Note: the PDK is modified. The flow below ran on ASAP7 with modified .lib files, in which the cells' delays, pin capacitances and power were randomly rescaled. The results are therefore not those of the original ASAP7. The other PDK files (.lef, .gds, wire RC) are unchanged.

--- config.mk ---
export PLATFORM = asap7
export DESIGN_NAME = seg7_mux_driver
export DESIGN_NICKNAME = d
export VERILOG_FILES = /design/src/rtl/seg7_mux_driver.sv
export SDC_FILE = /design/constraint.sdc
export NUM_CORES = 1
export LEC_CHECK = 0
export ABC_AREA = 1
export BUFFER_PORTS_ARGS = -buffer_cell BUFx4_ASAP7_75t_R
export CORE_MARGIN = 0.75
export CORE_UTILIZATION = 40
export CORNER = WC
export CTS_CLUSTER_DIAMETER = 10
export DETAILED_ROUTE_END_ITERATION = 6
export HOLD_SLACK_MARGIN = 8.0
export SLEW_MARGIN = 15
export SYNTH_ARGS = -nofsm -noshare
export SYNTH_HDL_FRONTEND = slang
export SYNTH_SLANG_ARGS = --single-unit
export WC_NLDM_LIB_FILES = /design/modified/asap7sc7p5t_AO_RVT_SS_nldm_211120.lib /design/modified/asap7sc7p5t_INVBUF_RVT_SS_nldm_220122.lib /design/modified/asap7sc7p5t_OA_RVT_SS_nldm_211120.lib /design/modified/asap7sc7p5t_SIMPLE_RVT_SS_nldm_211120.lib /design/modified/asap7sc7p5t_SEQ_RVT_SS_nldm_220123.lib
--- constraint.sdc ---
# times in ps, capacitances in fF
create_clock -name clk -period 465 [get_ports clk]
set_input_delay 46.5 -clock clk [delete_from_list [all_inputs] [get_ports clk]]
set_output_delay 46.5 -clock clk [all_outputs]
set_load 5 [all_outputs]
--- src/rtl/seg7_mux_driver.sv ---
// seg7_mux_driver: two-digit multiplexed 7-segment driver.
// Shows a held 8-bit hex value on a common-segment pair of digits, one
// nibble per slot. Each slot opens with a short blanking window to avoid
// ghosting while the digit select changes.
// Optional feature: define SEG7_LZ_BLANK_EN to blank a leading zero on the
// left digit. Without the macro the left digit shows '0' as usual.
module seg7_mux_driver #(
    parameter int REFRESH_DIV = 6000,
    parameter int BLANK_CYC   = 16
) (
    input  logic       clk,
    input  logic       rst,
    input  logic [7:0] val_in,
    input  logic       val_valid,
    output logic [7:0] seg_out,
    output logic       slot_tick
);

    localparam int CW = $clog2(REFRESH_DIV);
    localparam logic [CW-1:0] CNT_LAST  = CW'(REFRESH_DIV - 1);
    localparam logic [CW-1:0] BLANK_END = CW'(BLANK_CYC);
    localparam logic [6:0]    SEG_OFF   = 7'b1111111;

    typedef enum logic {
        ST_BLANK,
        ST_SHOW
    } state_t;

    logic [7:0]    held_q, held_d;
    logic [7:0]    disp_q, disp_d;
    logic [CW-1:0] cnt_q, cnt_d;
    logic          sel_q, sel_d;
    state_t        state_q, state_d;
    logic          wrap_q, wrap_d;
    logic [7:0]    seg_q, seg_d;
    logic          tick_q, tick_d;
    logic          wrap;
    logic [3:0]    nibble;
    logic [6:0]    code;

    // Segment patterns, order {a,b,c,d,e,f,g}, 0 lights the segment.
    function automatic logic [6:0] seg_lut(input logic [3:0] n);
        logic [6:0] c;
        case (n)
            4'h0: c = 7'b0000001;
            4'h1: c = 7'b1001111;
            4'h2: c = 7'b0010010;
            4'h3: c = 7'b0000110;
            4'h4: c = 7'b1001100;
            4'h5: c = 7'b0100100;
            4'h6: c = 7'b0100000;
            4'h7: c = 7'b0001111;
            4'h8: c = 7'b0000000;
            4'h9: c = 7'b0000100;
            4'hA: c = 7'b0001000;
            4'hB: c = 7'b1100000;
            4'hC: c = 7'b0110001;
            4'hD: c = 7'b1000010;
            4'hE: c = 7'b0110000;
            default: c = 7'b0111000;
        endcase
        return c;
    endfunction

    // Slot sequencing: counter, select, blank/show phase and the value
    // latch. The displayed value only moves on a slot wrap, and a valid on
    // the wrap cycle itself goes straight through to the new slot.
    always_comb begin
        wrap    = (cnt_q == CNT_LAST);
        held_d  = val_valid ? val_in : held_q;
        cnt_d   = wrap ? '0 : cnt_q + CW'(1);
        sel_d   = wrap ? ~sel_q : sel_q;
        disp_d  = wrap ? held_d : disp_q;
        wrap_d  = wrap;
        state_d = state_q;
        case (state_q)
            ST_BLANK: if (cnt_d == BLANK_END) state_d = ST_SHOW;
            ST_SHOW:  if (wrap) state_d = ST_BLANK;
            default:  state_d = ST_BLANK;
        endcase
    end

    // Output decode from the current slot state; registered one clock later.
    // The tick follows a wrap, so the partial slot started by reset release
    // does not produce one.
    always_comb begin
        nibble = sel_q ? disp_q[3:0] : disp_q[7:4];
        code   = seg_lut(nibble);
`ifdef SEG7_LZ_BLANK_EN
        if (!sel_q && (disp_q[7:4] == 4'h0)) code = SEG_OFF;
`endif
        seg_d  = (state_q == ST_SHOW) ? {code, sel_q} : {SEG_OFF, sel_q};
        tick_d = wrap_q;
    end

    // State and output registers; reset leaves both digits dark on the right.
    always_ff @(posedge clk or posedge rst) begin
        if (rst) begin
            held_q  <= 8'h00;
            disp_q  <= 8'h00;
            cnt_q   <= '0;
            sel_q   <= 1'b1;
            state_q <= ST_BLANK;
            wrap_q  <= 1'b0;
            seg_q   <= 8'hFF;
            tick_q  <= 1'b0;
        end else begin
            held_q  <= held_d;
            disp_q  <= disp_d;
            cnt_q   <= cnt_d;
            sel_q   <= sel_d;
            state_q <= state_d;
            wrap_q  <= wrap_d;
            seg_q   <= seg_d;
            tick_q  <= tick_d;
        end
    end

    assign seg_out   = seg_q;
    assign slot_tick = tick_q;

endmodule

--- asap7_excerpts/config.mk ---
# Some lines of asap7/config.mk
# The design's config.mk overrides what is set with ?=.
export DONT_USE_CELLS          = *x1p*_ASAP7* *xp*_ASAP7*
export DONT_USE_CELLS          += SDF* ICG*
export IO_PLACER_H             ?= M4
export IO_PLACER_V             ?= M5
export MIN_ROUTING_LAYER       ?= M2
export MIN_CLK_ROUTING_LAYER   ?= M4
export MAX_ROUTING_LAYER       ?= M7
--- asap7_excerpts/tech.lef ---
# Some lines of asap7/lef/asap7_tech_1x_201209.lef
LAYER M1
  TYPE ROUTING ;
  DIRECTION VERTICAL ;
  PITCH 0.036 ;
  WIDTH 0.018 ;
END M1
LAYER M2
  TYPE ROUTING ;
  DIRECTION HORIZONTAL ;
  WIDTH 0.018 ;
  PITCH 0.045 0.036 ;
END M2
LAYER M3
  TYPE ROUTING ;
  DIRECTION VERTICAL ;
  PITCH 0.036 ;
  WIDTH 0.018 ;
END M3
LAYER M4
  TYPE ROUTING ;
  DIRECTION HORIZONTAL ;
  PITCH 0.048 ;
  WIDTH 0.024 ;
END M4
LAYER M5
  TYPE ROUTING ;
  DIRECTION VERTICAL ;
  PITCH 0.048 ;
  WIDTH 0.024 ;
END M5
LAYER M6
  TYPE ROUTING ;
  DIRECTION HORIZONTAL ;
  PITCH 0.064 ;
  WIDTH 0.032 ;
END M6
LAYER M7
  TYPE ROUTING ;
  DIRECTION VERTICAL ;
  PITCH 0.064 ;
  WIDTH 0.032 ;
  TYPE ROUTING ;
  DIRECTION VERTICAL ;
END M7
# Some lines of asap7/lef/asap7sc7p5t_28_R_1x_220121a.lef
SITE asap7sc7p5t
  CLASS CORE ;
  SIZE 0.054 BY 0.270 ;
END asap7sc7p5t
--- asap7_excerpts/setRC.tcl ---
# Some lines of asap7/setRC.tcl
# Resistance in kohm and capacitance in fF, per um of wire. Final timing uses extracted values instead.
set_layer_rc -layer M2 -resistance 4.62311E-02 -capacitance 1.84542E-01
set_layer_rc -layer M3 -resistance 3.63251E-02 -capacitance 1.53955E-01
set_layer_rc -layer M4 -resistance 2.03083E-02 -capacitance 1.89434E-01
set_layer_rc -layer M5 -resistance 1.93005E-02 -capacitance 1.71593E-01
set_layer_rc -layer M6 -resistance 1.18619E-02 -capacitance 1.76146E-01
set_layer_rc -layer M7 -resistance 1.25311E-02 -capacitance 1.47030E-01
set_wire_rc -signal -resistance 3.23151E-02 -capacitance 1.73323E-01
set_wire_rc -clock -resistance 5.13971E-02 -capacitance 1.44549E-01
--- asap7_excerpts/modified/cells.lib ---
/* Modified .lib (not the original ASAP7 values) */
/* Excerpt of the modified library that the flow read. It holds, for a selection of cell families,
   the type with the most instances after synthesis of run 1. Some cells of the worst setup path
   after synthesis of run 1 are included. Delay tables are given for some arcs of that path, cut to
   the rows and columns near its slews and loads. The other tables are samples, cut to their first
   index points. Units and nominal conditions, the same in each file, are given once. Other cells,
   attributes and tables are omitted. */
/* /design/modified/asap7sc7p5t_AO_RVT_SS_nldm_211120.lib (modified) */
library (asap7sc7p5t_AO_RVT_SS_nldm_211120) {
  delay_model : table_lookup;
  capacitive_load_unit (1,ff);
  leakage_power_unit : "1pW";
  time_unit : "1ps";
  voltage_unit : "1V";
  nom_voltage : 0.63;
  lu_table_template (delay_template_7x7_x1) {
    variable_1 : input_net_transition;
    variable_2 : total_output_net_capacitance;
  }
  cell (AO21x1_ASAP7_75t_R) {
    area : 0.08748;
    leakage_power () {
      value : 893.519;
    }
    pin (Y) {
      direction : output;
      function : "(A1 * A2) + (B)";
      timing () {
        related_pin : "A1";
        timing_sense : positive_unate;
        timing_type : combinational;
        cell_rise (delay_template_7x7_x1) {
          index_1 ("20, 40");
          index_2 ("0.72, 1.44, 2.88");
          values ( \
            "40.0633, 47.4316, 61.0904", \
            "46.2459, 53.7064, 67.4294" \
          );
        }
      }
      timing () {
        related_pin : "A2";
        timing_sense : positive_unate;
        timing_type : combinational;
        cell_rise (delay_template_7x7_x1) {
          index_1 ("20, 40, 80");
          index_2 ("0.72, 1.44, 2.88");
          values ( \
            "41.4988, 48.8937, 62.5776", \
            "49.4169, 56.8802, 70.548", \
            "60.0869, 67.6915, 81.6063" \
          );
        }
      }
    }
    pin (A1) {
      direction : input;
      capacitance : 0.370444;
    }
    pin (A2) {
      direction : input;
      capacitance : 0.380341;
    }
    pin (B) {
      direction : input;
      capacitance : 0.380982;
    }
  }
}
/* /design/modified/asap7sc7p5t_INVBUF_RVT_SS_nldm_220122.lib (modified) */
library (asap7sc7p5t_INVBUF_RVT_SS_nldm_211120) {
  lu_table_template (delay_template_7x7_x1) {
    variable_1 : input_net_transition;
    variable_2 : total_output_net_capacitance;
  }
  cell (BUFx2_ASAP7_75t_R) {
    area : 0.0729;
    leakage_power () {
      value : 1263.55;
    }
    pin (Y) {
      direction : output;
      function : "A";
    }
    pin (A) {
      direction : input;
      capacitance : 0.420395;
    }
  }
  cell (BUFx6f_ASAP7_75t_R) {
    area : 0.1458;
    pin (Y) {
      direction : output;
      function : "A";
      timing () {
        related_pin : "A";
        timing_sense : positive_unate;
        timing_type : combinational;
        cell_fall (delay_template_7x7_x1) {
          index_1 ("10, 20, 40");
          index_2 ("2.88, 5.76, 11.52");
          values ( \
            "39.2539, 44.3968, 53.0515", \
            "44.6527, 49.8984, 58.6491", \
            "55.3176, 60.5991, 69.3039" \
          );
        }
      }
    }
    pin (A) {
      direction : input;
      capacitance : 0.928969;
    }
  }
  cell (INVx1_ASAP7_75t_R) {
    area : 0.04374;
    leakage_power () {
      value : 473.796;
    }
    pin (Y) {
      direction : output;
      function : "!A";
    }
    pin (A) {
      direction : input;
      capacitance : 0.491951;
    }
  }
  cell (INVx2_ASAP7_75t_R) {
    area : 0.05832;
    pin (Y) {
      direction : output;
      function : "!A";
      timing () {
        related_pin : "A";
        timing_sense : negative_unate;
        timing_type : combinational;
        cell_fall (delay_template_7x7_x1) {
          index_1 ("40, 80, 160");
          index_2 ("1.44, 2.88");
          values ( \
            "23.9222, 31.9656", \
            "32.2932, 43.7233", \
            "43.4574, 59.2032" \
          );
        }
      }
    }
    pin (A) {
      direction : input;
      capacitance : 0.942956;
    }
  }
}
/* /design/modified/asap7sc7p5t_OA_RVT_SS_nldm_211120.lib (modified) */
library (asap7sc7p5t_OA_RVT_SS_nldm_211120) {
  lu_table_template (delay_template_7x7_x1) {
    variable_1 : input_net_transition;
    variable_2 : total_output_net_capacitance;
  }
  power_lut_template (power_template_7x7_x1) {
    variable_1 : input_transition_time;
    variable_2 : total_output_net_capacitance;
  }
  cell (OAI21x1_ASAP7_75t_R) {
    area : 0.11664;
    leakage_power () {
      value : 897.329;
    }
    pin (Y) {
      direction : output;
      function : "(!A1 * !A2) + (!B)";
      timing () {
        related_pin : "A1";
        timing_sense : negative_unate;
        timing_type : combinational;
        cell_rise (delay_template_7x7_x1) {
          index_1 ("5, 10");
          index_2 ("0.72, 1.44, 2.88");
          values ( \
            "13.9031, 18.2052, 26.6773", \
            "15.2011, 19.4827, 28.0157" \
          );
        }
      }
      internal_power () {
        related_pin : "B";
        when : "(!A1 * A2)";
        rise_power (power_template_7x7_x1) {
          index_1 ("5, 10, 20");
          index_2 ("0.72, 1.44");
          values ( \
            "0.288947, 0.292563", \
            "0.283811, 0.287419", \
            "0.276885, 0.281745" \
          );
        }
      }
    }
    pin (A1) {
      direction : input;
      capacitance : 0.709486;
    }
    pin (A2) {
      direction : input;
      capacitance : 0.603313;
    }
    pin (B) {
      direction : input;
      capacitance : 0.805616;
    }
  }
}
/* /design/modified/asap7sc7p5t_SIMPLE_RVT_SS_nldm_211120.lib (modified) */
library (asap7sc7p5t_SIMPLE_RVT_SS_nldm_211120) {
  lu_table_template (delay_template_7x7_x1) {
    variable_1 : input_net_transition;
    variable_2 : total_output_net_capacitance;
  }
  power_lut_template (power_template_7x7_x1) {
    variable_1 : input_transition_time;
    variable_2 : total_output_net_capacitance;
  }
  cell (AND2x2_ASAP7_75t_R) {
    area : 0.08748;
    leakage_power () {
      value : 1332.49;
    }
    pin (Y) {
      direction : output;
      function : "(A * B)";
    }
    pin (A) {
      direction : input;
      capacitance : 0.389322;
    }
    pin (B) {
      direction : input;
      capacitance : 0.426638;
    }
  }
  cell (AND2x4_ASAP7_75t_R) {
    area : 0.1458;
    pin (Y) {
      direction : output;
      function : "(A * B)";
      timing () {
        related_pin : "A";
        timing_sense : positive_unate;
        timing_type : combinational;
        cell_fall (delay_template_7x7_x1) {
          index_1 ("20, 40");
          index_2 ("2.88, 5.76");
          values ( \
            "37.5363, 42.7129", \
            "45.6943, 50.8262" \
          );
        }
      }
    }
    pin (A) {
      direction : input;
      capacitance : 0.828947;
    }
    pin (B) {
      direction : input;
      capacitance : 0.79594;
    }
  }
  cell (NAND2x1_ASAP7_75t_R) {
    area : 0.08748;
    leakage_power () {
      value : 550.746;
    }
    pin (Y) {
      direction : output;
      function : "(!A) + (!B)";
      timing () {
        related_pin : "A";
        timing_sense : negative_unate;
        timing_type : combinational;
        cell_rise (delay_template_7x7_x1) {
          index_1 ("40, 80, 160");
          index_2 ("0.72, 1.44");
          values ( \
            "43.0052, 51.7432", \
            "58.0655, 69.9916", \
            "78.8809, 95.2432" \
          );
        }
      }
      internal_power () {
        related_pin : "B";
        rise_power (power_template_7x7_x1) {
          index_1 ("5, 10");
          index_2 ("0.72, 1.44, 2.88");
          values ( \
            "0.269411, 0.277838, 0.283968", \
            "0.258346, 0.268898, 0.276206" \
          );
        }
      }
    }
    pin (A) {
      direction : input;
      capacitance : 0.860156;
    }
    pin (B) {
      direction : input;
      capacitance : 0.859733;
    }
  }
  cell (NOR2x1_ASAP7_75t_R) {
    area : 0.08748;
    leakage_power () {
      value : 541.012;
    }
    pin (Y) {
      direction : output;
      function : "(!A * !B)";
      timing () {
        related_pin : "A";
        timing_sense : negative_unate;
        timing_type : combinational;
        cell_rise (delay_template_7x7_x1) {
          index_1 ("5, 10");
          index_2 ("0.72, 1.44, 2.88");
          values ( \
            "21.7537, 29.0079, 43.3579", \
            "24.2998, 31.6078, 46.0167" \
          );
        }
      }
    }
    pin (A) {
      direction : input;
      capacitance : 0.68635;
    }
    pin (B) {
      direction : input;
      capacitance : 0.697627;
    }
  }
  cell (OR3x1_ASAP7_75t_R) {
    area : 0.08748;
    leakage_power () {
      value : 937.357;
    }
    pin (Y) {
      direction : output;
      function : "(A) + (B) + (C)";
      timing () {
        related_pin : "A";
        timing_sense : positive_unate;
        timing_type : combinational;
        cell_rise (delay_template_7x7_x1) {
          index_1 ("5, 10, 20");
          index_2 ("0.72, 1.44, 2.88");
          values ( \
            "26.3736, 33.0549, 45.8579", \
            "28.7645, 35.4788, 48.342", \
            "33.5327, 40.2113, 52.9283" \
          );
        }
      }
    }
    pin (A) {
      direction : input;
      capacitance : 0.52172;
    }
    pin (B) {
      direction : input;
      capacitance : 0.485358;
    }
    pin (C) {
      direction : input;
      capacitance : 0.485853;
    }
  }
  cell (TIEHIx1_ASAP7_75t_R) {
    area : 0.04374;
    leakage_power () {
      value : 0.654542;
    }
    pin (H) {
      direction : output;
      function : "1";
    }
  }
  cell (XOR2x2_ASAP7_75t_R) {
    area : 0.16038;
    leakage_power () {
      value : 1678.68;
    }
    pin (Y) {
      direction : output;
      function : "(A * !B) + (!A * B)";
      timing () {
        related_pin : "A";
        timing_sense : positive_unate;
        timing_type : combinational;
        when : "!B";
        cell_rise (delay_template_7x7_x1) {
          index_1 ("5, 10");
          index_2 ("1.44, 2.88, 5.76");
          values ( \
            "51.8346, 61.4154, 77.923", \
            "54.1202, 63.6805, 80.1765" \
          );
        }
      }
    }
    pin (A) {
      direction : input;
      capacitance : 0.686277;
    }
    pin (B) {
      direction : input;
      capacitance : 0.729936;
    }
  }
}
/* /design/modified/asap7sc7p5t_SEQ_RVT_SS_nldm_220123.lib (modified) */
library (asap7sc7p5t_SEQ_RVT_SS_nldm_220123) {
  lu_table_template (delay_template_7x7) {
    variable_1 : input_net_transition;
    variable_2 : total_output_net_capacitance;
  }
  power_lut_template (passive_power_template_7x1) {
    variable_1 : input_transition_time;
  }
  cell (DFFASRHQNx1_ASAP7_75t_R) {
    area : 0.37908;
    leakage_power () {
      value : 1641.8;
    }
    pin (QN) {
      direction : output;
      function : "IQN";
      timing () {
        related_pin : "CLK";
        timing_sense : non_unate;
        timing_type : rising_edge;
        cell_fall (delay_template_7x7) {
          index_1 ("5, 10");
          index_2 ("0.72, 1.44");
          values ( \
            "77.1315, 86.1105", \
            "78.8903, 87.8895" \
          );
        }
      }
    }
    pin (CLK) {
      direction : input;
      capacitance : 0.303787;
      internal_power () {
        when : "(!D * !RESETN * !SETN * !QN)";
        rise_power (passive_power_template_7x1) {
          index_1 ("5, 10, 20");
          values ( \
            "0.239863, 0.238086, 0.235273" \
          );
        }
      }
    }
    pin (D) {
      direction : input;
      capacitance : 0.369468;
    }
    pin (RESETN) {
      direction : input;
      capacitance : 0.492817;
    }
    pin (SETN) {
      direction : input;
      capacitance : 0.718487;
    }
    ff (IQN,IQNN) {
      clear : "!SETN";
      clocked_on : "CLK";
      next_state : "!D";
      preset : "!RESETN";
    }
  }
}
(results with the modified .lib)
-- Use of the excerpt's cells after synthesis of run 1
- cells by type (cell type ; count ; total area (sq um)):
    INVx1 ; 46 ; 2.012
    DFFASRHQNx1 ; 41 ; 15.542
    NAND2x1 ; 26 ; 2.274
    OAI21x1 ; 22 ; 2.566
    NOR2x1 ; 18 ; 1.575
    AO21x1 ; 17 ; 1.487
    AND2x2 ; 11 ; 0.962
    BUFx2 ; 6 ; 0.437
    XOR2x2 ; 4 ; 0.642
    INVx2 ; 3 ; 0.175
    AND2x4 ; 2 ; 0.292
    BUFx6f ; 2 ; 0.292
    OR3x1 ; 1 ; 0.087
    TIEHIx1 ; 1 ; 0.044
    other types (9) ; 40 ; 4.097
    total ; 240 ; 32.484

-- Slew, load and delay along the worst setup path after synthesis of run 1
OpenSTA, ideal clock, no wires.
- path kind: reg2reg
- launch clock arrival: 0.0 ps
- arcs (cell type ; timing arc ; edge in and out ; slew at the input (ps) ; load capacitance (fF) ; cell delay (ps) ; output arrival (ps)):
    DFFASRHQNx1 ; CLK->QN ; rise->fall ; 0.0 ; 0.93 ; 78.0 ; 78.0
    BUFx6f ; A->Y ; fall->fall ; 36.4 ; 6.39 ; 59.6 ; 137.6
    AND2x4 ; A->Y ; fall->fall ; 28.7 ; 0.77 ; 37.3 ; 174.9
    AOI21x1 ; B->Y ; fall->rise ; 11.7 ; 5.03 ; 63.6 ; 238.5
    INVx2 ; A->Y ; rise->fall ; 117.8 ; 2.46 ; 47.1 ; 285.6
    NAND2x1 ; A->Y ; fall->rise ; 52.2 ; 1.41 ; 56.9 ; 342.5
    AO21x1 ; A2->Y ; rise->rise ; 63.2 ; 0.37 ; 51.9 ; 394.4
    AO21x1 ; A1->Y ; rise->rise ; 20.2 ; 0.93 ; 42.3 ; 436.7
    BUFx6f ; A->Y ; rise->rise ; 29.1 ; 0.37 ; 40.0 ; 476.7
- arrival: 476.7 ps
- data required time: 432.5 ps
- path slack: -44.2 ps

(results with the modified .lib)
==> impl_metrics.toml, run 1 <==
[outcome]
outcome = "finished, violations left"
violations_in_the_final_reports = "setup timing"

[clocking]
cts_max_path_buffers = 2
cts_sinks = 41
path_clk_slew_ps = 71
cts_tree = "done"
clock_latency_ps = 121
clockRootBuffer = "BUFx2_ASAP7_75t_R"
htree_levels = 2
cts_buffers = 5

[timing]
whs_ps = 48.4
finalCriticalPeriod_ps = 486
maxSlewHeadroom_pct = 66.7
finalClockSkew_ps = 10.4
final_hold_violation_count = 0
tightest_slew_ps = 107
number_of_pins_with_negative_max_slew_slack_in_the_final_report = 0
final_cycle_utilization_of_the_critical_path_pct = 105
rsz_0062_raised_after_global_routing = "true"
timing.fmax_ghz = 2.06
worst_slack_ps = -21.0
finalSetupViolations = 4

[routing]
drt_wl_total_um = 508
dr_wl_m3_um = 254
via_count = 2144
first_iter_violations = 25
detail_route.first_pass.iterations = 4
via_per_inst = 5.27
routed_length_on_m4_um = 32
routedLengthm2_um = 209
ant_nets = 0
wl_per_cell_um = 1.25
drc_errors = 0

[power_and_ir_drop]
sw_frac_of_total_pct = 18.9
comb_power_share_pct = 9.5
switchingPower_w = 0.0000259
share_clk_of_total_power_pct = 43.3
vdd.ir_drop.worst_uv = 1110
leakage_dissipation_nw = 306
p_seq_share_pct = 47.2
p_int_w = 0.000111
powerDensity_nw_per_um2 = 3230

[die]
die_outline_area_um2 = 110
dieHeight_um = 10.5
core_um2 = 79.9
num_rows = 33
io_pins = 20
dieWidth_um = 10.5
initial_core_util_pct = 40.7

[grt]
grt_overflow_total = 0
grt_start_max_net_pins = 34
grt_usage_pct = 6.07
grt_first_pass_wirelength_um = 870
via_count_of_the_first_global_routing_pass = 2048

[setup_path]
critical_path.cell_chain = "AND2x4 > AOI21x1 > BUFx3 > NAND2x2 > INVx2 > AO21x1 > INVx1 > OA21x2 > OAI21x1"
r2r_cells = 9
critical_path_peak_fanout = 5
cpMaxStageDelayCell = "DFFASRHQNx1_ASAP7_75t_R"
timing.critical_path.buf_inv = 3
critPathKind = "register to register"
critPathLaunchType = "register"
slowest_delay_ps = 137
worst-endpoint-required_ps = 561
timing.critical_path.to_type = "register"
critical_path.top_delay_family = "flip-flops"
timing.critical_path.arrival_ps = 582
crit_cells = 9

[synthesis]
syn_avg_cell_area_um2 = 0.135
synth.distinct_cells = 23
gate_count_of_the_mapped_netlist = 240
ys.warnings.count = 1
synth_sequential_area_ratio_pct = 47.8
post_synth_instance_area_um2 = 32.5
postSynthRegisterBits = 41

[min_path]
hold_path_depth = 4
timing.hold.worst.class = "input port to register"

[cells_and_area]
final-seq-area_um2 = 15.5
finalNonFillerCells = 407
drive_gt1_share_pct = 35.2
area_growth_pct = 30.6
layout_commonest_cell = "INVx1_ASAP7_75t_R"
area_of_the_multi_input_gates_um2 = 13.9
design.final.nets = 351
layout.cell_area.non_filler_um2 = 42.4
num-fill-cells = 448
layout_common_cells = "43 x INVx1_ASAP7_75t_R, 41 x DFFASRHQNx1_ASAP7_75t_R, 41 x TIEHIx1_ASAP7_75t_R, 26 x BUFx3_ASAP7_75t_R, 23 x NAND2x1_ASAP7_75t_R"
antenna_cells_inserted = 0

[place]
place_area_um2 = 39.1
port_buffer_count = 19
post-place-cells = 374
dpl.hpwl_um = 371
routabilityCongestion = 0.547

[run]
timing.max_cap.violations = 0
[logic make-up (layout without fill, tap and decap cells)]
kind of cell           after synthesis  in the layout  share of synthesized area, %
AND/OR/NAND/NOR                     74             74                          21.0
buffers and inverters               62            123                          10.4
AO/OA/AOI/OAI                       58             58                          18.7
flip-flops                          41             41                          47.8
XOR/XNOR                             4              4                          1.97
other                                1             41                         0.135
[final cells by class]
type / instances / area share (%)
timing repair buffer: 64 / 14.1
inverter: 51 / 5.71
clock buffer: 8 / 2.03
tap: 66 / 4.54
multi-input combinational: 136 / 32.8
sequential: 41 / 36.6
tie: 41 / 4.23
[power by group through the flow]
stage | Combinational, W | Clock, W | Sequential, W
after global routing | 0.0000139 | 0.0000639 | 0.0000649
after global placement | 0.00000987 | 0 | 0.0000669
after floorplan | 0.00000651 | 0 | 0.0000669
after detailed placement | 0.00000988 | 0 | 0.0000669
final | 0.0000130 | 0.0000593 | 0.0000647
after CTS | 0.0000102 | 0.0000606 | 0.0000648
[worst register-to-register path, delay by kind of cell (launching register included)]
| kind | cells | stage delay, ps |
|---|---|---|
| compound gates | 4 | 133 |
| buf+inv | 3 | 113 |
| flops | 1 | 137 |
| simple gates | 2 | 81 |
[per-layer routing]
metal	vias up	part of all wire, %	track usage (%)
M4	13	6.3	2.06
M1	890	-	-
M7	-	0	0
M5	0	2.4	1.84
M3	74	50	12.5
M6	0	0	0
M2	1167	41	13.2
[path summary, 6_finish.rpt]
check                              to  slack, ps       from
setup / recovery           seg_out[7]        -21      sel_q
hold / removal              held_q[6]         48  val_valid
setup reg to reg           seg_out[7]        -21      sel_q
hold reg to reg             slot_tick         68     tick_d
max in group asynchronous   disp_q[0]        226        rst
min in group asynchronous   slot_tick         53        rst
[sequential cells by signal, summed over array words and instances (netlist names)]
signal / count
tick_d: 1
cnt_q: 13
sel_q: 1
disp_q: 8
seg_out: 8
slot_tick: 1
held_q: 8
state_q: 1
[what timing repair did]
action,CTS,global route
hold buffers,2,11
pin swaps,7,7
setup endpoints to repair,12,13
setup buffers,3,6
endpoints found under the hold margin,2,13
gates resized for setup,5,4
gates cloned,0,1
[Yosys cell counts, drive strengths merged]
master	n	area (um^2)
INV	51	2.38
DFFASRHQN	41	15.5
NAND2	28	2.57
OAI21	22	2.57
NOR2	19	1.72
AO21	17	1.49
AND2	13	1.25
OA21	13	1.33
BUF	11	0.991
AND3	10	0.875
AOI21	6	0.700
XOR2	4	0.642
AND4	3	0.306
OR3	1	0.0875
TIEHI	1	0.0437
[through the flow]
stage	setup TNS [ps]	setup WS, ps	power [W]	util, %
2_1_floorplan	-111	-37.6	0.0000734	-
3_3_place_gp	-58.8	-17.7	0.0000768	49.0
3_5_place_dp	-63.6	-19.6	0.0000768	49.0
4_1_cts	-82.7	-24.6	0.000136	50.8
5_1_grt	-173	-42.2	0.000143	53.1
6_report	-67.6	-21.0	0.000137	53.1
Note: power is estimated with default switching activity, not from simulation.
==> run 2: changes to the inputs <==
--- a/config.mk
+++ b/config.mk
@@ -7,7 +7,7 @@
 export LEC_CHECK = 0
 export ABC_AREA = 1
 export BUFFER_PORTS_ARGS = -buffer_cell BUFx4_ASAP7_75t_R
-export CORE_MARGIN = 0.75
+export CORE_ASPECT_RATIO = 1.1
 export CORE_UTILIZATION = 40
 export CORNER = WC
 export CTS_CLUSTER_DIAMETER = 10
==> constraint.sdc (replaced) <==
# times in ps, capacitances in fF
create_clock -name clk -period 488 [get_ports clk]
set_input_delay 48.8 -clock clk [delete_from_list [all_inputs] [get_ports clk]]
set_output_delay 48.8 -clock clk [all_outputs]
set_load 5 [all_outputs]
(results with the modified .lib)
==> run 2 against run 1 <==
Effect of this change: utilization about the same; highest routed layer unchanged; largest cell class unchanged; flip-flop and latch count unchanged; the flow still finishes with violations (setup timing); critical path type unchanged; clock power decreased by 26%; register-to-register slack better by 8 ps; setup slack gained 7.9 ps.
==> impl_metrics.toml, run 2 (synthesis results as in run 1) <==
[outcome]
outcome = "finished, violations left"
violations_in_the_final_reports = "setup timing"

[power_and_ir_drop]
leakage_dissipation_nw = 297
powerDensity_nw_per_um2 = 2820
vdd.ir_drop.worst_uv = 1230

[setup_path]
timing.critical_path.buf_inv = 3
timing.critical_path.arrival_ps = 593
slowest_delay_ps = 142
worst-endpoint-required_ps = 580
cpMaxStageDelayCell = "DFFASRHQNx1_ASAP7_75t_R"
critical_path.cell_chain = "AND2x4 > AOI21x1 > BUFx3 > NAND2x2 > INVx2 > AO21x1 > INVx1 > OA21x2 > OAI21x1"
critical_path_peak_fanout = 6
timing.critical_path.to_type = "register"
critical_path.top_delay_family = "flip-flops"
critPathKind = "register to register"
critPathLaunchType = "register"

[die]
num_rows = 34
initial_core_util_pct = 41.5
io_pins = 20
dieHeight_um = 11.5
die_outline_area_um2 = 121
dieWidth_um = 10.6
core_um2 = 78.3

[clocking]
cts_sinks = 41
cts_buffers = 5
clock_latency_ps = 121
cts_max_path_buffers = 2
cts_tree = "done"
htree_levels = 2
path_clk_slew_ps = 74
clockRootBuffer = "BUFx2_ASAP7_75t_R"

[routing]
drc_errors = 0
drt_wl_total_um = 489
via_per_inst = 5.32
ant_nets = 0
via_count = 2122
first_iter_violations = 25
detail_route.first_pass.iterations = 2
wl_per_cell_um = 1.23

[timing]
finalClockSkew_ps = 12.2
finalCriticalPeriod_ps = 501
finalSetupViolations = 3
worst_slack_ps = -13.2
final_cycle_utilization_of_the_critical_path_pct = 103
maxSlewHeadroom_pct = 66.7
tightest_slew_ps = 107
final_hold_violation_count = 0
number_of_pins_with_negative_max_slew_slack_in_the_final_report = 0
rsz_0062_raised_after_global_routing = "true"
final_layout_setup_total_negative_slack_ps = -21.7
timing.fmax_ghz = 2.00

[cells_and_area]
registers.top_by_ff_count = "cnt_q"
design.final.nets = 341
layout_common_cells = "42 x INVx1_ASAP7_75t_R, 41 x DFFASRHQNx1_ASAP7_75t_R, 41 x TIEHIx1_ASAP7_75t_R, 23 x NAND2x1_ASAP7_75t_R, 22 x OAI21x1_ASAP7_75t_R"
largest_reg_flops = 13
finalNonFillerCells = 399
layout_commonest_cell = "INVx1_ASAP7_75t_R"
drive_gt1_share_pct = 33.5
antenna_cells_inserted = 0
area_growth_pct = 28.1

[grt]
grt_first_pass_wirelength_um = 855
grt_overflow_total = 0
grt_start_max_net_pins = 33
grt_usage_pct = 5.32
via_count_of_the_first_global_routing_pass = 1984

[place]
placement_setup_slack_ps = -4.74
post-place-cells = 372
port_buffer_count = 19
dpl.hpwl_um = 375
routabilityCongestion = 0.515

[min_path]
timing.hold.worst.class = "input port to register"

[run]
timing.max_cap.violations = 0
==> run 2: cell count changes in the layout (fill, tap and decap cells not counted), sizes merged <==
cell  change
INV       +2
BUF      -12
==> run 2: cell type report <==
class                           count  area, um^2
Tie cell                           41        1.79
Tap cell                           68        1.98
Inverter                           51        2.43
Clock buffer                        6       0.539
Sequential cell                    41        15.5
Timing Repair Buffer               54        5.28
Clock inverter                      2       0.146
Fill cell                         447        36.7
Multi-Input combinational cell    136        13.9
==> run 2: final timing paths <==
path | start | endpoint | slack (ps) | depth (start not counted)
worst max-delay path | sel_q | seg_out[7] | -13 | 9
worst min register to register | tick_d | slot_tick | 66 | 1
min in group asynchronous | rst | cnt_q[3] | 52 | 4
worst max register to register | sel_q | seg_out[7] | -13 | 9
max in group asynchronous | rst | cnt_q[11] | 185 | 7
worst min-delay path | val_in[4] | held_q[4] | 14 | 4
==> run 2: power breakdown <==
group,internal [W],switching [W]
clock network,0.0000240,0.0000200
logic,0.00000670,0.00000473
registers,0.0000614,0.000000306
==> run 2: per-stage QoR <==
step           cell area [um^2]  util (%)  hold WS [ps]  total power [W]
3_5_place_dp               38.8      49.5          69.0        0.0000732
5_1_grt                    41.6      53.1          8.39         0.000122
4_1_cts                    40.0      51.1          8.32         0.000117
6_report                   41.6      53.1          13.8         0.000117
3_3_place_gp               38.8      49.5          68.5        0.0000731
2_1_floorplan              34.3         -          68.4        0.0000699
==> run 2: metal layers <==
| layer | wire, um | part of all wire [%] | track usage [%] |
|---|---|---|---|
| M7 | 0 | 0 | 0 |
| M6 | 0 | 0 | 0 |
| M5 | 14 | 2.9 | 1.62 |
| M4 | 29 | 5.9 | 1.75 |
| M3 | 252 | 52 | 10.7 |
| M2 | 193 | 39 | 11.9 |
==> run 2: repair_timing <==
item                                    in CTS  in global routing
resized for setup                            2                 11
endpoints found under the setup margin       5                  6
endpoints found under the hold margin        2                 14
setup buffers                                4                  4
hold buffers                                 2                  7
pin swaps                                    8                  3
==> run 2: tightest hold or removal path, stage by stage <==
cell                 delay, ps
BUFx4_ASAP7_75t_R           52
NAND2x1_ASAP7_75t_R         25
OA21x2_ASAP7_75t_R          25
INVx1_ASAP7_75t_R           17
